<file path="src/rtl/mem_event_packer.sv">
// mem_event_packer: captures data-memory requests at issue, completes loads
// with the next-cycle response, and emits checker memory events in commit order.
// Optional build macro: MEM_EVENT_PACKER_ASSERT_EN enables immediate assertions
// on every ordering-violation condition plus an assume on legal store strobes.
// Handshake note: dmem_valid and commit_valid are single-cycle strobes with no
// back-pressure; mem_read_valid/mem_write_valid are combinational and last
// exactly the commit cycle.
module mem_event_packer #(
    parameter int DEPTH = 2
) (
    input  logic        clock,
    input  logic        reset,
    input  logic        dmem_valid,
    input  logic [31:0] dmem_addr,
    input  logic [3:0]  dmem_wstrb,
    input  logic [31:0] dmem_wdata,
    input  logic [31:0] dmem_rdata,
    input  logic        commit_valid,
    input  logic [31:0] commit_inst,
    output logic        mem_read_valid,
    output logic [31:0] mem_read_addr,
    output logic [6:0]  mem_read_memWidth,
    output logic [31:0] mem_read_data,
    output logic        mem_write_valid,
    output logic [31:0] mem_write_addr,
    output logic [6:0]  mem_write_memWidth,
    output logic [31:0] mem_write_data,
    output logic        err
);

    localparam int AW = (DEPTH > 1) ? $clog2(DEPTH) : 1;
    localparam int PW = AW + 1;

    logic [PW-1:0]            head_q, head_d, tail_q, tail_d;
    logic [DEPTH-1:0][31:0]   addr_q, addr_d;
    logic [DEPTH-1:0][31:0]   data_q, data_d;
    logic [DEPTH-1:0][6:0]    width_q, width_d;
    logic [DEPTH-1:0]         store_q, store_d;
    logic [DEPTH-1:0]         ok_q, ok_d;
    logic                     pend_q, pend_d;
    logic [AW-1:0]            pend_idx_q, pend_idx_d;
    logic                     err_q, err_d;

    logic [AW-1:0] head_idx, tail_idx;
    logic          empty, full;
    logic          is_ld_op, is_st_op, pop_req, pop_ok, push_ok;
    logic          h_store, bypass, ld_ok;
    logic [4:0]    h_shift, st_shift;
    logic [6:0]    ld_width, st_width;
    logic [31:0]   ld_word, ld_data, st_data;
    logic          ovf_err, unf_err, type_err, nodata_err;
    logic          unused_inst;

    // Only opcode and the size bits of funct3 matter to this block.
    assign unused_inst = ^{commit_inst[31:14], commit_inst[11:7]};

    function automatic logic [31:0] width_mask(input logic [6:0] w);
        if (w >= 7'd32) return 32'hFFFF_FFFF;
        return (32'h1 << w) - 32'h1;
    endfunction

    function automatic logic [2:0] popcount4(input logic [3:0] s);
        return {2'b00, s[0]} + {2'b00, s[1]} + {2'b00, s[2]} + {2'b00, s[3]};
    endfunction

    // Event decode, error detection and FIFO next-state.
    always_comb begin
        head_idx   = head_q[AW-1:0];
        tail_idx   = tail_q[AW-1:0];
        empty      = (head_q == tail_q);
        full       = (head_q[AW-1:0] == tail_q[AW-1:0]) && (head_q[AW] != tail_q[AW]);

        is_ld_op   = (commit_inst[6:0] == 7'b0000011);
        is_st_op   = (commit_inst[6:0] == 7'b0100011);
        pop_req    = commit_valid && (is_ld_op || is_st_op);
        pop_ok     = pop_req && !empty;
        push_ok    = dmem_valid && (!full || pop_ok);

        h_store    = store_q[head_idx];
        bypass     = pend_q && (pend_idx_q == head_idx) && !h_store;
        h_shift    = {addr_q[head_idx][1:0], 3'b000};
        case (commit_inst[13:12])
            2'b00:   ld_width = 7'd8;
            2'b01:   ld_width = 7'd16;
            default: ld_width = 7'd32;
        endcase
        ld_word    = bypass ? dmem_rdata : data_q[head_idx];
        ld_ok      = ok_q[head_idx] || bypass;
        ld_data    = ld_ok ? ((ld_word >> h_shift) & width_mask(ld_width)) : 32'h0;

        st_shift   = {dmem_addr[1:0], 3'b000};
        st_width   = {1'b0, popcount4(dmem_wstrb), 3'b000};
        st_data    = (dmem_wdata >> st_shift) & width_mask(st_width);

        mem_read_valid     = 1'b0;
        mem_read_addr      = 32'h0;
        mem_read_memWidth  = 7'd0;
        mem_read_data      = 32'h0;
        mem_write_valid    = 1'b0;
        mem_write_addr     = 32'h0;
        mem_write_memWidth = 7'd0;
        mem_write_data     = 32'h0;
        if (pop_ok) begin
            if (h_store) begin
                mem_write_valid    = 1'b1;
                mem_write_addr     = addr_q[head_idx];
                mem_write_memWidth = width_q[head_idx];
                mem_write_data     = data_q[head_idx];
            end else begin
                mem_read_valid     = 1'b1;
                mem_read_addr      = addr_q[head_idx];
                mem_read_memWidth  = ld_width;
                mem_read_data      = ld_data;
            end
        end

        ovf_err    = dmem_valid && full && !pop_ok;
        unf_err    = pop_req && empty;
        type_err   = pop_ok && (h_store != is_st_op);
        nodata_err = pop_ok && !h_store && !ld_ok;
        err_d      = err_q || ovf_err || unf_err || type_err || nodata_err;

        head_d     = head_q;
        tail_d     = tail_q;
        addr_d     = addr_q;
        data_d     = data_q;
        width_d    = width_q;
        store_d    = store_q;
        ok_d       = ok_q;
        // Response latch goes first so a push reusing the same slot wins.
        if (pend_q) begin
            data_d[pend_idx_q] = dmem_rdata;
            ok_d[pend_idx_q]   = 1'b1;
        end
        if (pop_ok) head_d = head_q + 1'b1;
        if (push_ok) begin
            addr_d[tail_idx]  = dmem_addr;
            store_d[tail_idx] = (dmem_wstrb != 4'b0000);
            width_d[tail_idx] = (dmem_wstrb != 4'b0000) ? st_width : 7'd0;
            data_d[tail_idx]  = (dmem_wstrb != 4'b0000) ? st_data : 32'h0;
            ok_d[tail_idx]    = (dmem_wstrb != 4'b0000);
            tail_d            = tail_q + 1'b1;
        end
        pend_d     = push_ok && (dmem_wstrb == 4'b0000);
        pend_idx_d = tail_idx;
    end

    assign err = err_q;

    // State register; reset empties the FIFO and drops any in-flight response.
    always_ff @(posedge clock or negedge reset) begin
        if (!reset) begin
            head_q     <= '0;
            tail_q     <= '0;
            addr_q     <= '0;
            data_q     <= '0;
            width_q    <= '0;
            store_q    <= '0;
            ok_q       <= '0;
            pend_q     <= 1'b0;
            pend_idx_q <= '0;
            err_q      <= 1'b0;
        end else begin
            head_q     <= head_d;
            tail_q     <= tail_d;
            addr_q     <= addr_d;
            data_q     <= data_d;
            width_q    <= width_d;
            store_q    <= store_d;
            ok_q       <= ok_d;
            pend_q     <= pend_d;
            pend_idx_q <= pend_idx_d;
            err_q      <= err_d;
        end
    end

`ifdef MEM_EVENT_PACKER_ASSERT_EN
    // Each ordering violation is illegal; stores use naturally aligned strobes.
    always @(posedge clock) begin
        if (reset) begin
            assert (!ovf_err);
            assert (!unf_err);
            assert (!type_err);
            assert (!nodata_err);
            if (dmem_valid && (dmem_wstrb != 4'b0000))
                assume ((dmem_wstrb == (4'b0001 << dmem_addr[1:0])) ||
                        ((dmem_wstrb == (4'b0011 << dmem_addr[1:0])) && !dmem_addr[0]) ||
                        ((dmem_wstrb == 4'b1111) && (dmem_addr[1:0] == 2'b00)));
        end
    end
`endif

endmodule

</file>
<file path="config.mk">
export PLATFORM = asap7
export DESIGN_NAME = mem_event_packer
export DESIGN_NICKNAME = d
export VERILOG_FILES = /design/src/rtl/mem_event_packer.sv
export SDC_FILE = /design/constraint.sdc
export NUM_CORES = 1
export LEC_CHECK = 0
export BUFFER_PORTS_ARGS = -buffer_cell BUFx2_ASAP7_75t_R
export CAP_MARGIN = 30
export CORE_ASPECT_RATIO = 0.9
export CORE_MARGIN = 3
export CORE_UTILIZATION = 45
export CORNER = TC
export DETAILED_ROUTE_END_ITERATION = 8
export PLACE_DENSITY = 0.78
export SYNTH_ARGS = -nofsm -noshare
export SYNTH_HDL_FRONTEND = slang
export SYNTH_SLANG_ARGS = --single-unit
</file>
<file path="constraint.sdc">
# times in ps, capacitances in fF
create_clock -name clock -period 380 [get_ports clock]
set_clock_uncertainty 10 [all_clocks]
set_input_delay 57 -clock clock [delete_from_list [all_inputs] [get_ports clock]]
set_output_delay 57 -clock clock [all_outputs]
set_load 1 [all_outputs]
</file>
**Word level (Yosys, flattened, before mapping)**

Index checks and enable logic that the tools add are counted.

- Register bits after elaboration: 153
- Bits of input ports: 136
- Word-level logic and storage cells: 129

- Add/sub/neg operators: 7
- $lt $le $gt $ge: 7
- Equal/unequal tests: 8
- Shift-type cells: 4
- Mux-type cells: 57
- Bitwise gates (word level): 3
- Reduce and logical (&&, ||, !) cells: 30

Operators by type and width:

| operator | count |
|---|---|
| $mux W32 | 21 |
| $bwmux W64 | 3 |
| $mux W64 | 2 |
| $and A32 B32 Y32 | 2 |
| $demux W32 S1 | 2 |
| $shr A32 B5 Y32 | 2 |
| $sub A32 B1 Y32 const B | 2 |
| $mux W7 | 7 |
| $shl A1 B6 Y32 const A | 1 |
| $shl A1 B7 Y32 const A | 1 |
| $logic_and A1 B1 Y1 | 15 |
| $bwmux W14 | 1 |
| $mux W1 | 12 |
| $pmux W6 S2 | 1 |
| $demux W7 S1 | 1 |
| $eq A7 B2 Y1 const B | 1 |
| $eq A7 B6 Y1 const B | 1 |
| $ge A7 B6 Y1 const B | 1 |
| $logic_or A1 B1 Y1 | 7 |
| $ge A6 B6 Y1 const B | 1 |
| $lt A1 B2 Y1 const B | 3 |
| $mux W6 | 1 |
| $logic_not A1 Y1 | 5 |
| $add A2 B1 Y2 const B | 2 |
| 15 further kinds | 21 |

**Longest topological paths before layout**

Gate-level depths: netlist of the first run.

- Word-level depth: 10
- Mapped depth: 9

**Worst setup path before layout of the first run**

OpenSTA, ideal clock, no wires.

- Path kind: input -> register
- Start: input dmem_wstrb[1]
- End: register data_q[62] (netlist name)
- Arrival: 336.6 ps
- Setup slack: 14.4 ps
- Cell stages on the path: 7
- Buffers on the path: 1
- Cell sequence: INVx1 -> FAx1 -> AND3x1 -> AND3x1 -> BUFx2 -> AO21x1 -> OA21x2

- Cells in the longest elaborated chain, start to end: 10
- Elaborated cells between the ends (all ways): 13
- Those cells by class: add/sub (4); order compare (1); shift (1); mux (5); bitwise (1); reduce/logical (1)

Ends and longest elaborated chain:

| item | RTL line | source |
|---|---|---|
| from (decl) | 15 | `input logic [3:0] dmem_wstrb,` |
| $add A1 B1 Y2 | 63 | `return {2'b00, s[0]} + {2'b00, s[1]} + {2'b00, s[2]} + {2'b00, s[3]};` |
| $add A2 B1 Y3 | 63 |  |
| $add A3 B1 Y3 | 63 |  |
| $shl A1 B6 Y32 or $ge A6 B6 Y1 (tied branches) | 59, 58 |  |
| $sub A32 B1 Y32 or $mux W1 (tied branches) | 59, 58 |  |
| $mux W32 | 59 | `return (32'h1 << w) - 32'h1;` |
| $and A32 B32 Y32 | 93 | `st_data = (dmem_wdata >> st_shift) & width_mask(st_width);` |
| $mux W32 * | 140 | `data_d[tail_idx] = (dmem_wstrb != 4'b0000) ? st_data : 32'h0;` |
| $bwmux W64 * | 140 |  |
| $mux W64 * | 136 | `if (push_ok) begin` |
| to (signal assigned) | 167 | `data_q <= data_d;` |
| to (decl) | 36 | `logic [DEPTH-1:0][31:0] data_q, data_d;` |

Every way passes the cells marked *; elsewhere a longest branch is shown, timed or not.
A chain may end at the register's enable or synchronous reset.

**Worst setup path in the final report of the first run**

- Start: register head_q[0]
- End: output mem_read_addr[30]

- Cells in the longest elaborated chain, start to end: 4
- Elaborated cells between the ends (all ways): 9
- Those cells by class: eq/ne (1); mux (6); reduce/logical (2)

Ends and longest elaborated chain:

| item | RTL line | source |
|---|---|---|
| from (decl) | 34 | `logic [PW-1:0] head_q, head_d, tail_q, tail_d;` |
| from (signal assigned) | 153 | `head_q <= '0;` |
| from (signal assigned) | 164 | `head_q <= head_d;` |
| $mux W32 (not written as such) (tied with other cells) (2 in series) | 111 | `mem_read_addr = addr_q[head_idx];` |
| $mux W32 or $logic_and A1 B1 Y1 (tied branches) | 104, 76 |  |
| $mux W32 * | 103 | `if (pop_ok) begin` |
| to (decl) | 21 | `output logic [31:0] mem_read_addr,` |

Every way passes the cells marked *; elsewhere a longest branch is shown, timed or not. The select of a mux whose other input is x is not followed.

==> flow_metrics.py, run 1 <==
metrics = {
    "outcome": {
        "status": "finished with violations",
        "violations": "setup timing",
    },
    "min_path": {
        "hp-start": "dmem_rdata[12]",
        "hold_depth": 3,
        "min_to": "data_q[44]$_DFF_PN0_",
        "hold_class": "input port to flip-flop",
    },
    "floorplan": {
        "ioPinCount": 281,
        "die_w_um": 25.76,
        "initial_utilization_pct": 46.43,
        "die_h_um": 23.78,
        "row_count": 64,
        "core-area_sq_um": 340.6,
        "dieArea_sq_um": 612.6,
    },
    "grt": {
        "grt_overflow_total": 0,
        "grtUsageTotal_pct": 9.931,
        "grt_pass1_wl_um": 7612,
        "grt_max_degree": 52,
        "grt_pass1_vias": 12555,
    },
    "finish": {
        "final_cell_mix": "194 x BUFx2, 188 x BUFx3, 178 x AO21x1",
        "fin_area_sq_um": 217.4,
        "layout_commonest_cell": "BUFx2",
        "diodes": 0,
        "area_growth_pct": 37.46,
        "layout-drive-gt1-share_pct": 51.51,
        "n_fill_cell": 1659,
        "nets": 1916,
    },
    "yosys": {
        "yosys_warnings": 1,
        "synth_cells": 1239,
        "synth.area.top_cells": "DFFASRHQNx1 35%, AO21x1 10%, NOR2x1 8.9%",
        "ys_ff_latch": 145,
        "syn_area_sq_um": 158.1,
        "synth_top_cell_by_area": "DFFASRHQNx1",
        "ys_seq_area_share_pct": 34.76,
        "yosysTopAreaCellShare_pct": 34.76,
        "yosysUniqueCellTypes": 40,
        "avgSynthCellArea_sq_um": 0.1276,
    },
    "timing": {
        "rsz0062_at_grt": "yes",
        "min_period_ps": 485.6,
        "fin_tns_setup_ps": -10018,
        "drv_slew": 0,
        "fin_crit_sh_pct": 127.8,
        "setup_viol": 136,
        "setup_ws_ps": -105.6,
        "worst-slew-pin-transition_ps": 119.0,
        "finalHoldViolCount": 0,
        "fmax_ghz": 2.059,
        "relSlewSlack_pct": 62.81,
    },
    "placed_design": {
        "gp_congestion": 0.5838,
        "place_area_sq_um": 190.7,
        "port_buffers": 249,
        "dpl.hpwl_um": 3947,
        "place_ws_ps": -28.48,
    },
    "setup_path": {
        "required_ps": 313,
        "r2r-end": "data_q[50]$_DFF_PN0_",
        "worst-setup-path-type": "flip-flop to output pin",
        "arrival_ps": 419,
        "start_kind": "flip-flop",
        "regToRegStartpoint": "head_q[0]$_DFFE_PN0P_",
        "reg2reg_depth": 10,
        "end_kind": "output pin",
        "path_max_fanout": 15,
        "r2r_setup_slack_ps": 3,
    },
    "power": {
        "ir_worst_vdd_mv": 5.364,
        "p_per_area_mw_per_mm2": 15280,
        "total_power_uw": 3322,
        "p_leak_uw": 0.2074,
    },
    "route": {
        "route.m3.wl_um": 2292,
        "wl_m2_um": 1692,
        "drc": 0,
        "firstDrtPassIters": 5,
        "wl_m4_um": 947,
        "drt-total-wl_um": 5305,
        "vias": 14284,
        "drtIter0Drc": 287,
        "postRouteAntennaNets": 0,
        "wire_per_inst_um": 2.763,
        "vias_per_cell": 7.440,
    },
    "clocking": {
        "cts_buffers": 17,
        "cts_tree": "built",
        "clockBufferDepth": 2,
        "clkLatencyLatePin_ps": 89,
        "cts.sinks": 145,
        "cts_max_level": 4,
        "clockRootBuffer": "BUFx4",
        "clkTransAtPathRegs_ps": 20,
    },
    "flow_run": {
        "cap_viol_max_count": 0,
    },
}
[logic make-up (layout without fill, tap and decap cells)]
family | count (synthesis) | count (layout) | synth area share [%]
other | 2 | 153 | 0.05533
adder cells (fa/ha/maj) | 1 | 1 | 0.1291
AO/OA/AOI/OAI | 424 | 424 | 28.51
XOR/XNOR | 9 | 9 | 0.9221
AND/OR/NAND/NOR | 503 | 504 | 28.97
buffers and inverters | 155 | 556 | 6.648
flip-flops | 145 | 145 | 34.76
[metal layers]
layer	part of all wire (%)	up-vias	global-route usage [%]
M7	0	-	0
M1	-	5126	-
M3	43	1348	17.81
M4	18	223	4.926
M6	0.019	2	0
M2	32	7579	21.91
M5	7.0	6	4.250
[what timing repair did]
action                                  CTS  global route
setup buffers                            16            10
hold endpoints to repair                113             1
cloned                                   10             1
hold buffers                             70             1
pin swaps                                48            30
resized for setup                       283            41
endpoints found under the setup margin  136           203
[synth_stat cells (all sizes together)]
cell / count
AND2: 163
OR4: 1
FA: 1
TIELO: 1
AO21: 181
OR3: 26
XOR2: 2
INV: 47
NAND3: 1
AO22: 10
OA21: 89
OR2: 5
NOR2: 162
AO211: 8
AND4: 3
AO32: 2
OA211: 60
AND5: 2
AND3: 39
OAI21: 10
AO221: 14
OA31: 7
XNOR2: 7
NOR3: 1
NAND2: 97
BUF: 108
DFFASRHQN: 145
OR5: 3
AOI21: 43
TIEHI: 1
[layout make-up]
type / instances / area, sq um / area share, %
Sequential cell: 145 / 54.97 / 25.29
Multi-Input combinational cell: 938 / 97.73 / 44.96
Tie cell: 153 / 6.692 / 3.079
Clock inverter: 13 / 2.231 / 1.026
Timing Repair Buffer: 477 / 46.06 / 21.19
Inverter: 47 / 2.202 / 1.013
Clock buffer: 19 / 3.747 / 1.724
Tap cell: 128 / 3.732 / 1.717
[worst max-delay path, stage by stage (launching register included)]
cell and delay, ps:
DFFASRHQNx1 73, BUFx6f 31, BUFx12f 22, OA21x2 25, OR3x2 47, BUFx3 26, BUFx6f 20, BUFx16f 23
NOR2x1 22, BUFx3 21
[through the flow]
| stage | hold slack, ps | util [%] | instances |
|---|---|---|---|
| 4_1_cts | 1.718 | 63.00 | 1908 |
| 2_1_floorplan | 25.84 | - | 1390 |
| 3_5_place_dp | 49.91 | 55.98 | 1780 |
| 3_3_place_gp | 48.97 | 55.98 | 1780 |
| 6_report | 4.964 | 63.82 | 1920 |
| 5_1_grt | 0.4780 | 63.82 | 1920 |
[sequential cells by signal, summed over array words and instances, names as in the netlist, 2 cells and up]
register and cells:
ok_q 2, store_q 2, head_q 2, data_q 64
width_q 6, tail_q 2, addr_q 64
[power by group]
part	switching, uW	internal, uW
logic	960	992
registers	151	783
clock network	211	226
total	1320	2000
[worst max path at each step]
| stage | startpoint | to | slack [ps] | cells after the start |
|---|---|---|---|---|
| floorplan | dmem_wstrb[1] | data_q[62]$_DFF_PN0_ | 14 | 7 |
| global placement | commit_inst[6] | mem_read_addr[28] | -24 | 7 |
| detailed placement | commit_inst[6] | mem_read_addr[28] | -28 | 7 |
| CTS | head_q[0]$_DFFE_PN0P_ | mem_read_data[5] | -100 | 9 |
| global route | head_q[0]$_DFFE_PN0P_ | mem_read_addr[30] | -117 | 9 |
| finish | head_q[0]$_DFFE_PN0P_ | mem_read_addr[30] | -106 | 9 |
Note: power is estimated with default switching activity, not from simulation.
==> run 2, diff against run 1 <==
BUFFER_PORTS_ARGS = -buffer_cell BUFx3_ASAP7_75t_R   (was -buffer_cell BUFx2_ASAP7_75t_R)
==> flow_metrics.py, run 2 (synthesis gave the netlist of run 1 again) <==
metrics = {
    "setup_path": {
        "path_max_fanout": 8,
        "critPathMaxStageDelay_ps": 67,
        "cp_slowest_cell": "DFFASRHQNx1",
        "path_cells": "BUFx6f > BUFx12f > OR3x2 > BUFx6f > AO221x1 > OA31x2 > AND2x2 > OA21x2 > BUFx3",
        "r2r-end": "data_q[23]$_DFF_PN0_",
        "r2r_setup_slack_ps": 13,
        "arrival_ps": 405,
        "crit_path_frequent_cell": "BUFx6f",
        "required_ps": 313,
        "reg2reg_depth": 9,
        "worst-setup-path-type": "flip-flop to output pin",
        "end_kind": "output pin",
        "start_kind": "flip-flop",
        "regToRegStartpoint": "head_q[0]$_DFFE_PN0P_",
    },
    "route": {
        "drtIter0Drc": 347,
        "route.m3.wl_um": 2231,
        "wire_per_inst_um": 2.719,
        "vias_per_cell": 7.393,
        "drc": 0,
        "wl_m2_um": 1704,
        "drt-total-wl_um": 5190,
        "postRouteAntennaNets": 0,
        "wl_m4_um": 904,
        "firstDrtPassIters": 4,
        "vias": 14113,
    },
    "power": {
        "p_leak_uw": 0.2037,
        "p_per_area_mw_per_mm2": 15210,
        "ir_worst_vdd_mv": 5.082,
    },
    "timing": {
        "fmax_ghz": 2.117,
        "worst-slew-pin-transition_ps": 148.8,
        "finalHoldViolCount": 0,
        "drv_slew": 0,
        "relSlewSlack_pct": 53.50,
        "fin_tns_setup_ps": -9077,
        "setup_viol": 136,
        "fin_crit_sh_pct": 124.3,
        "timing.hold.ws_ps": 5.140,
        "min_period_ps": 472.5,
        "setup_ws_ps": -92.47,
        "rsz0062_at_grt": "yes",
    },
    "clocking": {
        "cts.sinks": 145,
        "clockRootBuffer": "BUFx4",
        "clkLatencyLatePin_ps": 88,
        "cts_max_level": 4,
        "cts_buffers": 17,
        "clkTransAtPathRegs_ps": 17,
        "cts_tree": "built",
        "clockBufferDepth": 2,
    },
    "finish": {
        "area_growth_pct": 36.09,
        "n_fill_cell": 1628,
        "nets": 1905,
        "final_cell_mix": "310 x BUFx3, 181 x AO21x1, 145 x DFFASRHQNx1, 145 x TIEHIx1",
        "largestRegisters": "addr_q x64, data_q x64, width_q x6",
        "layout_commonest_cell": "BUFx3",
        "layout-drive-gt1-share_pct": 50.14,
        "diodes": 0,
    },
    "grt": {
        "grt_pass1_wl_um": 7563,
        "grt_pass1_vias": 12580,
        "grt_max_degree": 47,
        "grtUsageTotal_pct": 9.858,
        "grt_overflow_total": 0,
    },
    "floorplan": {
        "row_count": 64,
        "die_h_um": 23.78,
        "die_w_um": 25.76,
        "dieArea_sq_um": 612.6,
        "initial_utilization_pct": 46.43,
        "core-area_sq_um": 340.6,
        "ioPinCount": 281,
    },
    "outcome": {
        "violations": "setup timing",
        "status": "finished with violations",
    },
    "min_path": {
        "min_to": "data_q[4]$_DFF_PN0_",
        "hp-start": "dmem_rdata[4]",
        "hold_class": "input port to flip-flop",
        "hold_depth": 4,
    },
    "flow_run": {
        "cap_viol_max_count": 0,
    },
    "placed_design": {
        "place_ws_ps": -19.49,
        "dpl.hpwl_um": 3984,
        "gp_congestion": 0.5945,
        "port_buffers": 249,
    },
}
-- run 2: metrics by stage --
step	util [%]	total power [uW]	cells	instance area (sq um)
2_1_floorplan	-	2355	1390	164.7
3_3_place_gp	56.96	2699	1776	194.0
3_5_place_dp	56.96	2721	1776	194.0
4_1_cts	63.04	3240	1907	214.7
5_1_grt	63.18	3368	1909	215.2
6_report	63.18	3274	1909	215.2
-- run 2: routing by layer --
metal	vias up	GRT usage, %
M7	-	0
M6	2	0
M5	4	4.017
M4	185	4.721
M3	1254	17.83
M2	7563	21.91
M1	5105	-
-- run 2: layout make-up --
| class | instances | area, sq um | area share (%) |
|---|---|---|---|
| timing repair buffer | 466 | 45.24 | 21.02 |
| inverter | 47 | 2.172 | 1.010 |
| clock inverter | 12 | 1.823 | 0.8469 |
| tie | 153 | 6.692 | 3.110 |
| clock buffer | 20 | 3.820 | 1.775 |
| tap | 128 | 3.732 | 1.735 |
| multi-input combinational | 938 | 96.74 | 44.96 |
| sequential | 145 | 54.97 | 25.54 |
-- run 2: worst max-delay path, delay by kind of cell (launching register included) --
kind,cells,cell delay (ps)
AO/OA/AOI/OAI,3,87
buffers and inverters,4,94
flip-flops,1,67
AND/OR/NAND/NOR,2,67
-- run 2: timing repair --
| item | CTS | global route |
|---|---|---|
| pin swaps | 31 | 2 |
| gates resized for setup | 145 | 7 |
| gates cloned | 10 | 0 |
| setup buffers | 18 | 0 |
| hold buffers | 72 | 2 |
| setup endpoints to repair | 136 | 136 |
| hold endpoints to repair | 110 | 2 |
-- run 2: how the worst max path moves through the flow --
stage / start / cells past startpoint / slack [ps] / end
3_3_place_gp: commit_inst[6] / 9 / -18 / mem_read_data[23]
2_1_floorplan: dmem_wstrb[1] / 7 / 14 / data_q[62]$_DFF_PN0_
5_1_grt: head_q[0]$_DFFE_PN0P_ / 9 / -104 / mem_read_data[1]
6_report: head_q[0]$_DFFE_PN0P_ / 9 / -92 / mem_read_data[1]
4_1_cts: head_q[0]$_DFFE_PN0P_ / 9 / -89 / mem_read_data[7]
3_5_place_dp: commit_inst[6] / 9 / -19 / mem_read_data[23]
-- run 2: power by group --
part,switching (uW),internal (uW)
Combinational,934,976
Clock,204,225
Sequential,151,784
Total,1290,1980
==> run 3, diff against run 2 <==
CTS_BUF_LIST = BUFx4_ASAP7_75t_R BUFx8_ASAP7_75t_R   (was default)
==> flow_metrics.py, run 3 (synthesis gave the netlist of run 1 again) <==
metrics = {
    "setup_path": {
        "required_ps": 313,
        "regToRegStartpoint": "head_q[0]$_DFFE_PN0P_",
        "reg2reg_depth": 9,
        "cp_slowest_cell": "DFFASRHQNx1",
        "r2r-end": "data_q[22]$_DFF_PN0_",
        "path_cells": "BUFx3 > BUFx10 > AND2x2 > AOI21x1 > AND3x1 > AO211x2 > OA211x2 > OA21x2 > BUFx3",
        "arrival_ps": 401,
        "worst-setup-path-type": "flip-flop to output pin",
        "path_max_fanout": 38,
        "crit_path_frequent_cell": "BUFx3",
        "r2r_setup_slack_ps": 18,
        "start_kind": "flip-flop",
        "end_kind": "output pin",
        "critPathMaxStageDelay_ps": 66,
    },
    "grt": {
        "gr-usage-m2_pct": 21.87,
        "grtUsageTotal_pct": 9.853,
        "grt_max_degree": 47,
        "grt_pass1_vias": 12513,
        "grt_most_used_layer": "M2",
        "use_m4_pct": 4.826,
        "grt_pass1_wl_um": 7557,
        "grtUsagem3_pct": 17.52,
        "grt_overflow_total": 0,
    },
    "finish": {
        "finalNonFillerCells": 1910,
        "largestRegisters": "addr_q x64, data_q x64, width_q x6",
        "register_area_sq_um": 54.97,
        "diodes": 0,
        "area_growth_pct": 36.79,
        "utilization_pct": 63.51,
        "n_fill_cell": 1611,
        "layout_commonest_cell": "BUFx3",
        "multiInputGateArea_sq_um": 97.80,
        "nets": 1906,
        "final_cell_mix": "307 x BUFx3, 181 x AO21x1, 145 x DFFASRHQNx1, 145 x TIEHIx1, 120 x AND2x2",
        "layout-drive-gt1-share_pct": 51.29,
    },
    "clocking": {
        "clockRootBuffer": "BUFx4",
        "cts_max_level": 4,
        "clkTransAtPathRegs_ps": 19,
        "cts_buffers": 17,
        "cts_tree": "built",
        "clockBufferDepth": 2,
        "clkLatencyLatePin_ps": 82,
        "cts.sinks": 145,
    },
    "outcome": {
        "status": "finished with violations",
        "violations": "setup timing",
    },
    "route": {
        "wire_per_inst_um": 2.753,
        "postRouteAntennaNets": 0,
        "vias_per_cell": 7.393,
        "drc": 0,
        "drt-total-wl_um": 5259,
        "firstDrtPassIters": 4,
        "drtIter0Drc": 398,
        "vias": 14121,
    },
    "placed_design": {
        "post-place-cells": 1776,
        "port_buffers": 249,
        "gp_congestion": 0.5945,
        "dpl.hpwl_um": 3984,
    },
    "timing": {
        "relSlewSlack_pct": 53.08,
        "fmax_ghz": 2.137,
        "rsz0062_at_grt": "yes",
        "fin_crit_sh_pct": 123.2,
        "drv_slew": 0,
        "finalHoldViolCount": 0,
        "min_period_ps": 468.0,
        "worst-slew-pin-transition_ps": 150.1,
        "setup_viol": 136,
        "timing.hold.ws_ps": 6.738,
        "setup_ws_ps": -88.03,
    },
    "floorplan": {
        "core-area_sq_um": 340.6,
        "ioPinCount": 281,
        "die_w_um": 25.76,
        "row_count": 64,
        "initial_utilization_pct": 46.43,
        "dieArea_sq_um": 612.6,
        "die_h_um": 23.78,
    },
    "power": {
        "netSwitchingPower_uw": 1300,
        "p_per_area_mw_per_mm2": 14970,
        "total_power_uw": 3238,
        "comb_power_share_pct": 59.6,
        "clkPwrFrac_pct": 11.6,
        "p_leak_uw": 0.2054,
        "seqPwrFrac_pct": 28.8,
        "p_sw_share_pct": 40.15,
        "ir_worst_vdd_mv": 4.680,
        "p_int_uw": 1938,
    },
    "flow_run": {
        "cap_viol_max_count": 0,
    },
    "min_path": {
        "hold_class": "input port to flip-flop",
        "hp-start": "dmem_wdata[24]",
        "hold_depth": 3,
        "min_to": "data_q[24]$_DFF_PN0_",
    },
}
[run 3: layout make-up]
| type | instances | share of cell area [%] |
|---|---|---|
| multi-input combinational | 938 | 45.22 |
| sequential | 145 | 25.41 |
| timing repair buffer | 467 | 21.19 |
| tie | 153 | 3.094 |
| tap | 128 | 1.726 |
| clock buffer | 19 | 1.469 |
| inverter | 47 | 1.025 |
| clock inverter | 13 | 0.8696 |
[run 3: worst max-delay path, delay by kind of cell, from the launching register on]
kind	cells	cell delay, ps
AND/OR/NAND/NOR	2	64
flip-flops	1	66
AO/OA/AOI/OAI	4	92
buffers and inverters	3	81
[run 3: through the flow]
| step | area [sq um] | setup WS (ps) | setup TNS [ps] |
|---|---|---|---|
| 5_1_grt | 216.3 | -98.00 | -10214 |
| 2_1_floorplan | 164.7 | 14.45 | 0 |
| 3_3_place_gp | 194.0 | -17.76 | -361.9 |
| 6_report | 216.3 | -88.03 | -8364 |
| 4_1_cts | 213.0 | -83.43 | -8010 |
| 3_5_place_dp | 194.0 | -19.49 | -437.9 |
[run 3: repair_timing]
item	CTS	global route
endpoints found under the hold margin	95	32
hold buffers	57	19
gates resized for setup	145	37
setup endpoints to repair	136	136
setup buffers	18	1
gates cloned	10	0
pin swaps	31	7
[run 3: worst max-delay path by stage]
stage	from	to	slack [ps]
floorplan	dmem_wstrb[1]	data_q[62]$_DFF_PN0_	14
global placement	commit_inst[6]	mem_read_data[23]	-18
detailed placement	commit_inst[6]	mem_read_data[23]	-19
CTS	head_q[0]$_DFFE_PN0P_	mem_read_data[7]	-83
global route	head_q[0]$_DFFE_PN0P_	mem_read_data[1]	-98
finish	head_q[0]$_DFFE_PN0P_	mem_read_data[1]	-88
[run 3: metal layers]
metal	up-vias	wire (um)
M1	5106	-
M4	193	922
M7	-	0
M5	6	376
M3	1258	2245
M6	4	0
M2	7554	1714
[run 3: power by group through the flow]
stage          sequential [uW]  combinational, uW  clock, uW
4_1_cts                    931               1880        376
3_5_place_dp               942               1780          0
5_1_grt                    944               2000        391
6_report                   933               1930        376
3_3_place_gp               935               1760          0
2_1_floorplan              922               1430          0
